--- config.mk ---
export PLATFORM = asap7
export DESIGN_NAME = bound_left_right_cut_flat
export DESIGN_NICKNAME = d
export VERILOG_FILES = /design/src/rtl/bound_left_right_cut_if.sv /design/src/rtl/bound_left_right_cut.sv /design/src/flat_wrapper.sv
export SDC_FILE = /design/constraint.sdc
export NUM_CORES = 1
export LEC_CHECK = 0
export BUFFER_PORTS_ARGS = -buffer_cell BUFx4_ASAP7_75t_R
export CAP_MARGIN = 20
export CELL_PAD_IN_SITES_DETAIL_PLACEMENT = 1
export CELL_PAD_IN_SITES_GLOBAL_PLACEMENT = 1
export CORE_MARGIN = 0.5
export CORE_UTILIZATION = 46
export CORNER = TC
export CTS_CLUSTER_SIZE = 30
export DETAILED_ROUTE_END_ITERATION = 10
export PLACE_DENSITY = 0.83
export SKIP_CTS_REPAIR_TIMING = 1
export SLEW_MARGIN = 20
export SYNTH_ARGS = -nofsm -noshare
export SYNTH_HDL_FRONTEND = slang
export SYNTH_SLANG_ARGS = --single-unit
--- constraint.sdc ---
# times in ps, capacitances in fF
create_clock -name clk -period 840 [get_ports clk]
set_clock_uncertainty 15 [all_clocks]
set_input_delay 0 -clock clk [delete_from_list [all_inputs] [get_ports clk]]
set_output_delay 0 -clock clk [all_outputs]
set_load 3 [all_outputs]
--- src/rtl/bound_left_right_cut_if.sv ---
// ---------------------------------------------------------------------------
// bound_left_right_cut_if
// Video stream bundle for bound_left_right_cut: the padded input line, the
// cropped output line and the sticky line-length error flag.
//   din_vsync  : input frame-valid
//   din_hsync  : input line-valid (padded line, IW+KSZ-1 cycles)
//   din        : input pixel, qualified by din_hsync
//   dout_vsync : output frame-valid (din_vsync delayed one clock)
//   dout_hsync : output line-valid (IW cycles per well-formed line)
//   dout       : output pixel, qualified by dout_hsync
//   len_err    : sticky input line-length mismatch flag
// Modports: master = stream source / sink side, slave = cropping block side.
// ---------------------------------------------------------------------------
interface bound_left_right_cut_if #(
   parameter int DW = 8
);
   logic          din_vsync;
   logic          din_hsync;
   logic [DW-1:0] din;
   logic          dout_vsync;
   logic          dout_hsync;
   logic [DW-1:0] dout;
   logic          len_err;

   modport master (
      output din_vsync, din_hsync, din,
      input  dout_vsync, dout_hsync, dout, len_err
   );

   modport slave (
      input  din_vsync, din_hsync, din,
      output dout_vsync, dout_hsync, dout, len_err
   );
endinterface

--- src/rtl/bound_left_right_cut.sv ---
// ---------------------------------------------------------------------------
// bound_left_right_cut
// Strips the PAD = (KSZ-1)/2 border pixels that a KSZ x KSZ window filter
// added on the left and right of every line, restoring lines of IW pixels.
// All outputs are registered: one clock of latency from din/din_hsync to
// dout/dout_hsync, and dout_vsync is din_vsync delayed one clock.
//   clk : single clock, rising edge
//   rst : synchronous, active-high reset
//   bus : bound_left_right_cut_if.slave (din_* in, dout_* / len_err out)
// Parameters: KSZ kernel edge (3, 5 or 7), DW pixel width, IW image width.
// ---------------------------------------------------------------------------
module bound_left_right_cut #(
   parameter int KSZ = 3,
   parameter int DW  = 8,
   parameter int IW  = 640
) (
   input logic                   clk,
   input logic                   rst,
   bound_left_right_cut_if.slave bus
);

   localparam int          PAD       = (KSZ - 1) / 2;
   localparam logic [13:0] COL_FIRST = 14'(PAD);
   localparam logic [13:0] COL_LAST  = 14'(PAD + IW - 1);
   localparam logic [13:0] LINE_LEN  = 14'(IW + KSZ - 1);
   localparam logic [13:0] COL_MAX   = 14'h3FFF;

   // UNARMED: just out of reset, waiting for a blank cycle so a line already
   // in progress is not treated as a line. IDLE: between lines. LINE: inside.
   typedef enum logic [1:0] {
      ST_UNARMED = 2'd0,
      ST_IDLE    = 2'd1,
      ST_LINE    = 2'd2
   } state_t;

   state_t        state_q, state_d;
   logic [13:0]   col_q;
   logic          active;
   logic          line_end;
   logic          keep;
   logic          vsync_rise;

   logic          vsync_q;
   logic          hsync_q;
   logic [DW-1:0] pix_q;
   logic          err_q;

   // NOTE: every signal assigned here gets a default first, so no path can
   // leave one unassigned and infer a latch.
   always_comb begin
      state_d  = state_q;
      active   = 1'b0;
      line_end = 1'b0;
      case (state_q)
         ST_UNARMED: begin
            if (!bus.din_hsync) state_d = ST_IDLE;
         end
         ST_IDLE: begin
            active = bus.din_hsync;
            if (bus.din_hsync) state_d = ST_LINE;
         end
         ST_LINE: begin
            active   = bus.din_hsync;
            line_end = !bus.din_hsync;
            if (!bus.din_hsync) state_d = ST_IDLE;
         end
         default: state_d = ST_UNARMED;
      endcase
   end

   // col_q is the column index of the current input cycle; it is 0 on the
   // first high cycle because every low cycle forces it back to 0.
   assign keep       = active && (col_q >= COL_FIRST) && (col_q <= COL_LAST);
   assign vsync_rise = bus.din_vsync && !vsync_q;

   // NOTE: registered state uses non-blocking assignments so every flop
   // samples the pre-edge values regardless of statement order.
   always_ff @(posedge clk) begin
      if (rst) begin
         state_q <= ST_UNARMED;
         col_q   <= '0;
         vsync_q <= 1'b0;
         hsync_q <= 1'b0;
         pix_q   <= '0;
         err_q   <= 1'b0;
      end else begin
         state_q <= state_d;
         vsync_q <= bus.din_vsync;
         hsync_q <= keep;
         pix_q   <= keep ? bus.din : '0;

         if (active) col_q <= (col_q == COL_MAX) ? col_q : col_q + 14'd1;
         else        col_q <= '0;

         // At a line end col_q holds the number of high cycles in the line.
         // The set is tested first so it wins over a same-cycle frame start.
         if (line_end && (col_q != LINE_LEN)) err_q <= 1'b1;
         else if (vsync_rise)                 err_q <= 1'b0;
      end
   end

   assign bus.dout_vsync = vsync_q;
   assign bus.dout_hsync = hsync_q;
   assign bus.dout       = pix_q;
   assign bus.len_err    = err_q;

endmodule

--- src/flat_wrapper.sv ---
// flat-port wrapper written by rule: the top's interface ports become plain ports
module bound_left_right_cut_flat 
#(
   parameter int KSZ = 3,
   parameter int DW  = 8,
   parameter int IW  = 640
)
  (clk, rst, bus_din_vsync, bus_din_hsync, bus_din, bus_dout_vsync, bus_dout_hsync, bus_dout, bus_len_err);
  bound_left_right_cut_if #(.DW(DW)) bus_i ();
  input logic clk;
  input logic rst;
  input wire logic [$bits(bus_i.din_vsync)-1:0] bus_din_vsync;
  input wire logic [$bits(bus_i.din_hsync)-1:0] bus_din_hsync;
  input wire logic [$bits(bus_i.din)-1:0] bus_din;
  output wire logic [$bits(bus_i.dout_vsync)-1:0] bus_dout_vsync;
  output wire logic [$bits(bus_i.dout_hsync)-1:0] bus_dout_hsync;
  output wire logic [$bits(bus_i.dout)-1:0] bus_dout;
  output wire logic [$bits(bus_i.len_err)-1:0] bus_len_err;
  assign bus_i.din_vsync = bus_din_vsync;
  assign bus_i.din_hsync = bus_din_hsync;
  assign bus_i.din = bus_din;
  assign bus_dout_vsync = bus_i.dout_vsync;
  assign bus_dout_hsync = bus_i.dout_hsync;
  assign bus_dout = bus_i.dout;
  assign bus_len_err = bus_i.len_err;
  bound_left_right_cut #(.KSZ(KSZ), .DW(DW), .IW(IW)) u_core (.clk(clk), .rst(rst), .bus(bus_i));
endmodule
# Word level (Yosys, flattened, before mapping)
# Cells that the tools add are included.
# Widths: inputs -> output; s select.
# classes
add_sub_neg	1
magnitude_cmp	2
n_eq_ne	6
n_mux	7
bitwise_logic	2
reduce_logical	13
# ops
cell	n
$add 14x1->14 const B	1
$eq 14x14->1 const B	1
$ge 14x1->1 const B	1
$le 14x10->1 const B	1
$ne 14x10->1 const B	1
$reduce_or 2->1	4
$logic_and 1x1->1	4
$mux 1	4
$mux 2	2
$ne 2x2->1 const B	2
$pmux 2 s2	1
$eq 2x1->1 const B	1
$eq 2x2->1 const B	1
$logic_not 1->1	2
$logic_not 2->1	1
$not 1->1	2
$reduce_and 2->1	1
$reduce_bool 2->1	1
# totals
register_bits	27
in_bits	12
word_cells	37

# Logic depth before layout (Yosys ltp)
# Gate-level depths: netlist (run 1).
# depth
word_depth	7
ltp_mapped	6
ltp_nobuf	4

# Worst setup path after synthesis (run 1)
# OpenSTA, ideal clock, no wires.
# synth_timing
kind	register -> register
from	register u_core.col_q[0]
to	register u_core.col_q[7]
setup_ps	20.1
arrival_time_ps	248.9
setup_slack_ps	556.0
stages_incl_launch_ff	7
period_less_slack_ps	284.0
path_cell_list	DFFHQNx1 BUFx6f OR5x2 OR4x1 BUFx6f NAND2x1 OA211x2
# synth_via
elab_chain_cells	1
elab_cells_between_ends	2
cone_classes	1 x add/sub; 1 x eq/ne
# synth_rtl
element	line_no	text
from (decl)	bound_left_right_cut.sv:37	logic [13:0] col_q;
from (signal assigned)	bound_left_right_cut.sv:92	if (active) col_q <= (col_q == COL_MAX) ? col_q : col_q + 14'd1;
$add 14x1->14 / $eq 14x14->1 (equally long branches)	bound_left_right_cut.sv:92	
# Parallel ways exist; a longest one is shown, timed or not.
# A chain may end at the register's enable or synchronous reset.

# Worst setup path after layout (run 1)
# Ends and elaborated chain as after synthesis.

==> flow_summary.ini, run 1 <==
[power_and_ir_drop]
peakVddDrop_mv = 0.8756
powerDensity_mw_per_mm2 = 2648
p_leak_nw = 21.78

[die]
io_pins = 23
die_area_sq_um = 50.18
initial_utilization_pct = 47.83
die_y_um = 7.084
core_sq_um = 35.60
rows = 22
die_w_um = 7.084

[sta]
maxSlewViolCount = 0
slew-limit-headroom_pct = 74.87
finalHoldViolCount = 0
grt_setup_unrepaired = no
max_freq_ghz = 3.107
finalCritPeriodShare_pct = 38.32
setup_viol = 0
max_slew.worst_pin.slew_ps = 80.42
fin_crit_ps = 321.9
worst_slack_ps = 518.1
setup_tns_ps = 0

[grt]
grt_pass1_wl_um = 469
grt_start_max_net_pins = 15
grt_pass1_vias = 1113
overflow = 0
grt_usage_pct = 7.444

[critical_path]
rrSetupSlack_ps = 518
crit_required_ps = 866
critPathKind = reg2reg
startpoint_type = register
worstPathArrival_ps = 347
cp-end-kind = register
crit_fanout = 10

[logic_synthesis]
synth_area_leaders = DFFHQNx1 (46%), INVx1 (6.7%), AND2x2 (4.6%)
yosysTopAreaCell = DFFHQNx1
yosysTopAreaCellShare_pct = 46.23
yosysSeqAreaShare_pct = 46.23
synth_cell_type_count = 28
syn-num-nets = 143
synth-seq-cells = 27
syn_avg_cell_area_sq_um = 0.1300
netlist_area_sq_um = 17.03
syn_inst = 131
yosysWarnings = 1

[finish]
multiInputGateArea_sq_um = 7.421
drive_above_1_share_pct = 44.02
syn_to_final_growth_pct = 33.05
final_common_cell = BUFx2
fin_nets = 197
final_cell_mix = BUFx2 (37), DFFHQNx1 (27), INVx1 (26)
fillerInstances = 289
antenna_cells = 0
regArea_sq_um = 7.873

[cts]
clk_latency_ps = 52
cts_tree = built
numCtsBuffers = 3
clockBufferDepth = 2
clkTransAtPathRegs_ps = 46
clock_sinks = 27
cts-root-buf = BUFx2
cts_htree_levels = 1

[route]
antenna_left = 0
vias = 1298
routed_wl_um = 370
routedWlPerCell_um = 1.623
drc_errors = 0
drtIter0Drc = 17
drt_first_pass_iters = 2
routed_via_density = 5.693

[place]
dpl_worst_slack_ps = 523.0
portBuffers = 22
hpwl_um = 215.3
gp_congestion = 0.4888

[run_status]
run_status = completed

[job]
cap_viol_max_count = 0

[hold_path]
min_path_type = in2reg
metrics by stage:
stage	area [sq um]	hold slack (ps)	cells	total power (W)	util, %
final	22.66	2.729	228	0.00006000	63.64
after detailed placement	19.96	5.432	191	0.00004353	56.06
after global placement	19.96	5.214	191	0.00004350	56.06
after global routing	22.66	2.180	228	0.00006125	63.64
after CTS	20.25	-58.85	195	0.00005801	56.88
after floorplan	17.03	-19.67	131	0.00004179	-
sequential cells by signal (all words and copies together) (netlist names):
signal / count
u_core.bus.dout: 8
u_core.bus.dout_hsync: 1
u_core.col_q: 14
u_core.bus.dout_vsync: 1
u_core.bus.len_err: 1
u_core.state_q: 2
cells in the mapped netlist (all sizes together):
master,number
OR2,2
OAI22,1
INV,26
AND2,9
AND5,1
OR5,2
AOI221,1
BUF,6
OR3,6
AND3,7
NOR3,1
NAND3,1
OR4,4
XOR2,1
NAND2,7
OA31,1
NOR2,4
AO21,6
OA211,6
AOI21,3
DFFHQN,27
AND4,6
OAI21,2
OA21,1
metal layers:
layer,track usage [%],vias up,wire length [um]
M3,14.76,64,187
M2,16.04,685,149
M4,2.192,8,25
M1,-,541,-
M7,0,-,0
M6,0,0,0
M5,3.408,0,7
power breakdown:
part	leakage [nW]	switching, W	internal, W
Sequential	5.93	0.000000342	0.0000380
Combinational	15.6	0.00000189	0.00000357
Clock	0.273	0.0000113	0.00000489
Total	21.8	0.0000135	0.0000465
cell type report:
class | count | area share (%)
Inverter | 26 | 5.019
Sequential cell | 27 | 34.75
Tap cell | 44 | 5.663
Clock buffer | 4 | 1.287
Multi-Input combinational cell | 72 | 32.75
Timing Repair Buffer | 55 | 20.53
logic make-up after synthesis:
group	Yosys count	share of synthesized area [%]
XOR/XNOR	1	0.9418
AND/OR/NAND/NOR	50	28.08
flip-flops	27	46.23
AO/OA/AOI/OAI	21	14.55
buffers and inverters	32	10.19
critical path, stage by stage (launching register included):
cell and delay [ps]:
DFFHQNx1 83, OR5x2 75, OR4x1 70, NAND2x1 34, OA211x2 33
final timing paths:
check	start	to	cells past startpoint
max	u_core.col_q[0]	u_core.col_q[7]	4
min	bus_din[0]	u_core.bus.dout[0]	5
max reg2reg	u_core.col_q[0]	u_core.col_q[7]	4
min reg2reg	u_core.col_q[13]	u_core.col_q[13]	1
No activity file was read; power rests on OpenSTA's default activity.
==> run 2: changes to the inputs <==
- ABC_AREA: unset -> 1
- CORE_UTILIZATION: 46 -> 41
- PLACE_DENSITY: 0.83 -> 0.76
- clock period: 840 -> 290 ps (I/O delays scaled with it)
==> run 2 against run 1 <==
Against the previous run: critical path depth increased by 2; via count increased by 3.2%; area after synthesis increased by 23%; first-iteration DRC count decreased by 76%; largest cell class is now multi-input combinational cells; routed wire length increased by 0.27%; setup slack got worse by 490 ps; maximum frequency increased by 21%; utilization decreased by 9.3 points; power increased to 3.0 times the previous value; combinational power increased to 3.6 times the previous value; clock power increased to 2.9 times the previous value.
==> flow_summary.ini, run 2 <==
[critical_path]
crit_family = compound AO/OA/AOI/OAI gates
crit_fanout = 9
critPathKind = reg2reg
ff2ff_path_depth = 6
worstPathArrival_ps = 303
max_stage_delay_ps = 80
critPathBufInv = 2
cpMaxStageDelayCell = DFFHQNx1
cp.depth = 6
path_cells = INVx1, OA21x2, INVx1, AND2x2, AOI21x1, NOR3x1
cp-end-kind = register
startpoint_type = register
crit_top_cell = INVx1
crit_required_ps = 328

[place]
dpl_worst_slack_ps = 28.67
gp_congestion = 0.4907
hpwl_um = 249.5
dpl_cell_area_sq_um = 24.13
portBuffers = 22
place_inst = 229

[finish]
syn_to_final_growth_pct = 28.74
final_cell_mix = BUFx2 (39), INVx1 (37), DFFHQNx1 (27)
regArea_sq_um = 7.873
fillerInstances = 364
final_common_cell = BUFx2
drive_above_1_share_pct = 41.20
instances_no_fill = 268
final_area_sq_um = 26.97
fin_nets = 229
regMostFlops = u_core.col_q
largest_reg_flops = 14
antenna_cells = 0
multiInputGateArea_sq_um = 10.59

[job]
cap_viol_max_count = 0

[sta]
grt_setup_unrepaired = no
setup_tns_ps = 0
max_slew.worst_pin.slew_ps = 112.3
maxSlewViolCount = 0
finalHoldViolCount = 0
slew-limit-headroom_pct = 64.92
max_freq_ghz = 3.767
worst_slack_ps = 24.52
fin_crit_ps = 265.5
finalCritPeriodShare_pct = 91.55
setup_viol = 0

[power_and_ir_drop]
p_sw_share_pct = 23.33
p_leak_nw = 24.10
powerDensity_mw_per_mm2 = 6593
peakVddDrop_mv = 1.636
power.total_w = 0.0001778
combPwrFrac_pct = 11.0
intPower_w = 0.0001363
clock_power_share_pct = 26.6
p_seq_share_pct = 62.4
p_sw_w = 0.00004150

[logic_synthesis]
syn-num-nets = 171
yosysTopAreaCellShare_pct = 37.58
yosys.cell_count.top_type = INVx1
syn_avg_cell_area_sq_um = 0.1318
syn_inst = 159
yosysWarnings = 1
synth-main-ff-cell = DFFHQNx1
synth_commonest_cells = INVx1 (37), DFFHQNx1 (27), AOI21x1 (18)
synth_cell_type_count = 25
yosysTopAreaCell = DFFHQNx1
synth-seq-cells = 27
synth_area_leaders = DFFHQNx1 (38%), AOI21x1 (10%), NOR3x1 (10%)
yosysSeqAreaShare_pct = 37.58
async_flop_share_pct = 0
netlist_area_sq_um = 20.95

[route]
routedWlPerCell_um = 1.384
drc_errors = 0
drtIter0Drc = 4
routed_wl_um = 371
vias = 1339
antenna_left = 0
routed_via_density = 4.996
drt_first_pass_iters = 2

[grt]
grt_pass1_vias = 1243
grt_start_max_net_pins = 15
grt_pass1_wl_um = 524
overflow = 0
grt_usage_pct = 6.146

[die]
core_sq_um = 49.66
die_area_sq_um = 66.39
die_w_um = 8.148
io_pins = 23
die_y_um = 8.148
initial_utilization_pct = 42.19
rows = 26

[cts]
numCtsBuffers = 3
cts_htree_levels = 1
cts-root-buf = BUFx2
clkTransAtPathRegs_ps = 46
clock_sinks = 27
clk_latency_ps = 51
cts_tree = built
clockBufferDepth = 2

[hold_path]
min_path_type = in2reg
hold_path_depth = 6

[run_status]
run_status = completed
## run 2: cell count changes in the layout (fill, tap and decap cells not counted), moves of 3 or more
cell / delta
NOR3x1: +12
INVx1: +11
AO21x1: -5
OR3x1: -5
AOI21x1: +15
OA211x2: -5
OR4x1: -4
XOR2x2: +7
NOR2x1: +8
AND4x1: -3
## run 2: cell families after synthesis
family / Yosys count / share of synthesized area (%)
and+or+nand+nor: 55 / 30.55
DFF: 27 / 37.58
AOI/OAI and AO/OA: 24 / 13.08
buffers and inverters: 44 / 11.90
xor gates and xnor gates: 9 / 6.889
## run 2: stage by stage
stage               util, %  hold slack [ps]
floorplan                 -           -20.29
global placement      48.59            5.054
detailed placement    48.59            5.542
CTS                   49.18           -59.48
global route          54.32            5.093
finish                54.32            7.130
## run 2: final timing paths
check	start	end	slack, ps
setup / recovery	u_core.col_q[9]	u_core.bus.dout[6]	25
hold / removal	bus_din[0]	u_core.bus.dout[0]	7
setup reg to reg	u_core.col_q[9]	u_core.bus.dout[6]	25
hold reg to reg	u_core.col_q[13]	u_core.col_q[13]	45
## run 2: layout make-up
| cell class | count | share of cell area, % |
|---|---|---|
| Multi-Input combinational cell | 88 | 39.24 |
| Sequential cell | 27 | 29.19 |
| Timing Repair Buffer | 59 | 18.65 |
| Inverter | 38 | 6.216 |
| Tap cell | 52 | 5.622 |
| Clock buffer | 4 | 1.081 |
## run 2: per-layer routing
layer	track usage [%]	wire [um]	vias up
M1	-	-	598
M2	13.06	137	686
M3	12.77	202	42
M4	1.740	19	13
M5	2.212	12	0
M6	0	0	0
M7	0	0	-
## run 2: power groups by stage
stage	clock, W	combinational [W]	sequential (W)
finish	0.0000473	0.0000195	0.000111
global route	0.0000510	0.0000204	0.000111
CTS	0.0000479	0.0000116	0.000111
detailed placement	0	0.0000115	0.000116
global placement	0	0.0000114	0.000116
floorplan	0	0.00000628	0.000116
## run 2: worst min-delay path, stage by stage
cell    delay, ps
BUFx2          15
BUFx4          24
BUFx2          18
INVx1           7
BUFx2          18
NOR3x1         13
==> run 3: changes to the inputs <==
- clock period: 290 -> 240 ps (I/O delays scaled with it)
==> run 3 against run 2 <==
Against the previous run: setup slack worse by 22 ps; register-to-register slack worse by 22 ps; routed wire length is 19% higher; final cell count grew 7.8%; critical path depth is the same; combinational power is 24% higher; clock power up 22%; sequential share of layout area fell by 2.2 points; utilization grew 4.6 points; non-clock buffer count grew 20; maximum frequency increased by 12%.
==> flow_summary.ini, run 3 (synthesis results as in run 2) <==
[route]
routedWlPerCell_um = 1.522
routed_via_density = 5.253
drt_first_pass_iters = 2
routed_wl_um = 440
antenna_left = 0
m4_length_um = 18
drtIter0Drc = 11
vias = 1518
m3_length_um = 243
wl_m2_um = 163
drc_errors = 0

[power_and_ir_drop]
combPwrFrac_pct = 11.2
p_sw_w = 0.00005097
p_sw_share_pct = 23.59
powerDensity_mw_per_mm2 = 7391
p_seq_share_pct = 62.0
intPower_w = 0.0001651
clock_power_share_pct = 26.8
p_leak_nw = 29.61
peakVddDrop_mv = 2.198

[cts]
clock_sinks = 27
cts-root-buf = BUFx2
clkTransAtPathRegs_ps = 48
clk_latency_ps = 54
clockBufferDepth = 2
numCtsBuffers = 3
cts_htree_levels = 1
cts_tree = built

[sta]
finalCritPeriodShare_pct = 98.87
finalHoldViolCount = 0
setup_tns_ps = 0
hold_ws_ps = 5.218
slew-limit-headroom_pct = 82.01
grt_setup_unrepaired = yes
setup_viol = 0
maxSlewViolCount = 0
max_freq_ghz = 4.214
fin_crit_ps = 237.3
max_slew.worst_pin.slew_ps = 57.55

[critical_path]
crit_top_cell = NAND2x2
max_stage_delay_ps = 85
crit_required_ps = 262
cpMaxStageDelayCell = DFFHQNx2
crit_fanout = 6
startpoint_type = register
worstPathArrival_ps = 260
cp-end-kind = register
path_cells = NOR3x2, NAND2x2, NOR2x2, NAND2x2, OR2x6, AOI21x1
critPathKind = reg2reg

[finish]
final_common_cell = BUFx2
fillerInstances = 386
final_cell_mix = BUFx2 (39), INVx1 (37), DFFHQNx1 (25)
antenna_cells = 0
syn_to_final_growth_pct = 39.53
largest_reg_flops = 14
regMostFlops = u_core.col_q
drive_above_1_share_pct = 48.10
fin_nets = 250

[die]
die_w_um = 8.148
io_pins = 23
rows = 26
die_area_sq_um = 66.39
core_sq_um = 49.66
die_y_um = 8.148
initial_utilization_pct = 42.19

[run_status]
run_status = completed

[hold_path]
min_path_type = in2reg

[job]
cap_viol_max_count = 0

[place]
portBuffers = 22
hpwl_um = 275.5
gp_congestion = 0.4981

[grt]
grt_start_max_net_pins = 15
grt_pass1_wl_um = 587
overflow = 0
grt_pass1_vias = 1329
grt_usage_pct = 7.019
run 3: cell types whose count changed in the layout (fill, tap and decap cells not counted), sizes merged:
cell | before | now
BUF | 63 | 83
OR2 | 1 | 2
run 3: critical path: cells and delay by family (launching register included):
| kind | cells | cell delay (ps) |
|---|---|---|
| flops | 1 | 85 |
| compound gates | 1 | 13 |
| simple gates | 5 | 106 |
run 3: power groups by stage:
stage	clock [W]	sequential, W	combinational (W)
floorplan	0	0.000140	0.00000758
global placement	0	0.000140	0.0000141
detailed placement	0	0.000140	0.0000144
CTS	0.0000577	0.000134	0.0000145
global route	0.0000614	0.000134	0.0000251
finish	0.0000579	0.000134	0.0000242
run 3: final timing paths:
path | cells past startpoint | end | start | slack, ps
hold reg to reg | 2 | u_core.col_q[13] | u_core.col_q[13] | 59
setup / recovery | 6 | u_core.col_q[11] | u_core.col_q[1] | 3
hold / removal | 5 | u_core.state_q[0] | bus_din_hsync | 5
setup reg to reg | 6 | u_core.col_q[11] | u_core.col_q[1] | 3
run 3: layout make-up:
| class | instances | area (sq um) | share of cell area, % |
|---|---|---|---|
| Multi-Input combinational cell | 89 | 10.83 | 37.06 |
| Clock buffer | 4 | 0.2916 | 0.9975 |
| Tap cell | 52 | 1.516 | 5.187 |
| Inverter | 38 | 1.677 | 5.736 |
| Sequential cell | 27 | 7.902 | 27.03 |
| Timing Repair Buffer | 79 | 7.013 | 23.99 |
run 3: metrics by stage:
step	instance area (sq um)	total power (W)	setup WS [ps]	instances	util, %
2_1_floorplan	20.97	0.0001478	-4.227	159	-
3_3_place_gp	25.69	0.0001544	5.394	244	51.73
3_5_place_dp	25.69	0.0001547	-0.1479	244	51.73
4_1_cts	25.98	0.0002062	-3.825	248	52.32
5_1_grt	29.23	0.0002206	-3.901	289	58.87
6_report	29.23	0.0002161	2.715	289	58.87
run 3: layer usage:
metal	GRT usage [%]	vias to the layer above	part of all wire (%)
M1	-	641	-
M2	14.24	815	37
M3	15.22	44	55
M4	1.802	18	4.1
M5	2.602	0	3.4
M6	0	0	0
M7	0	-	0
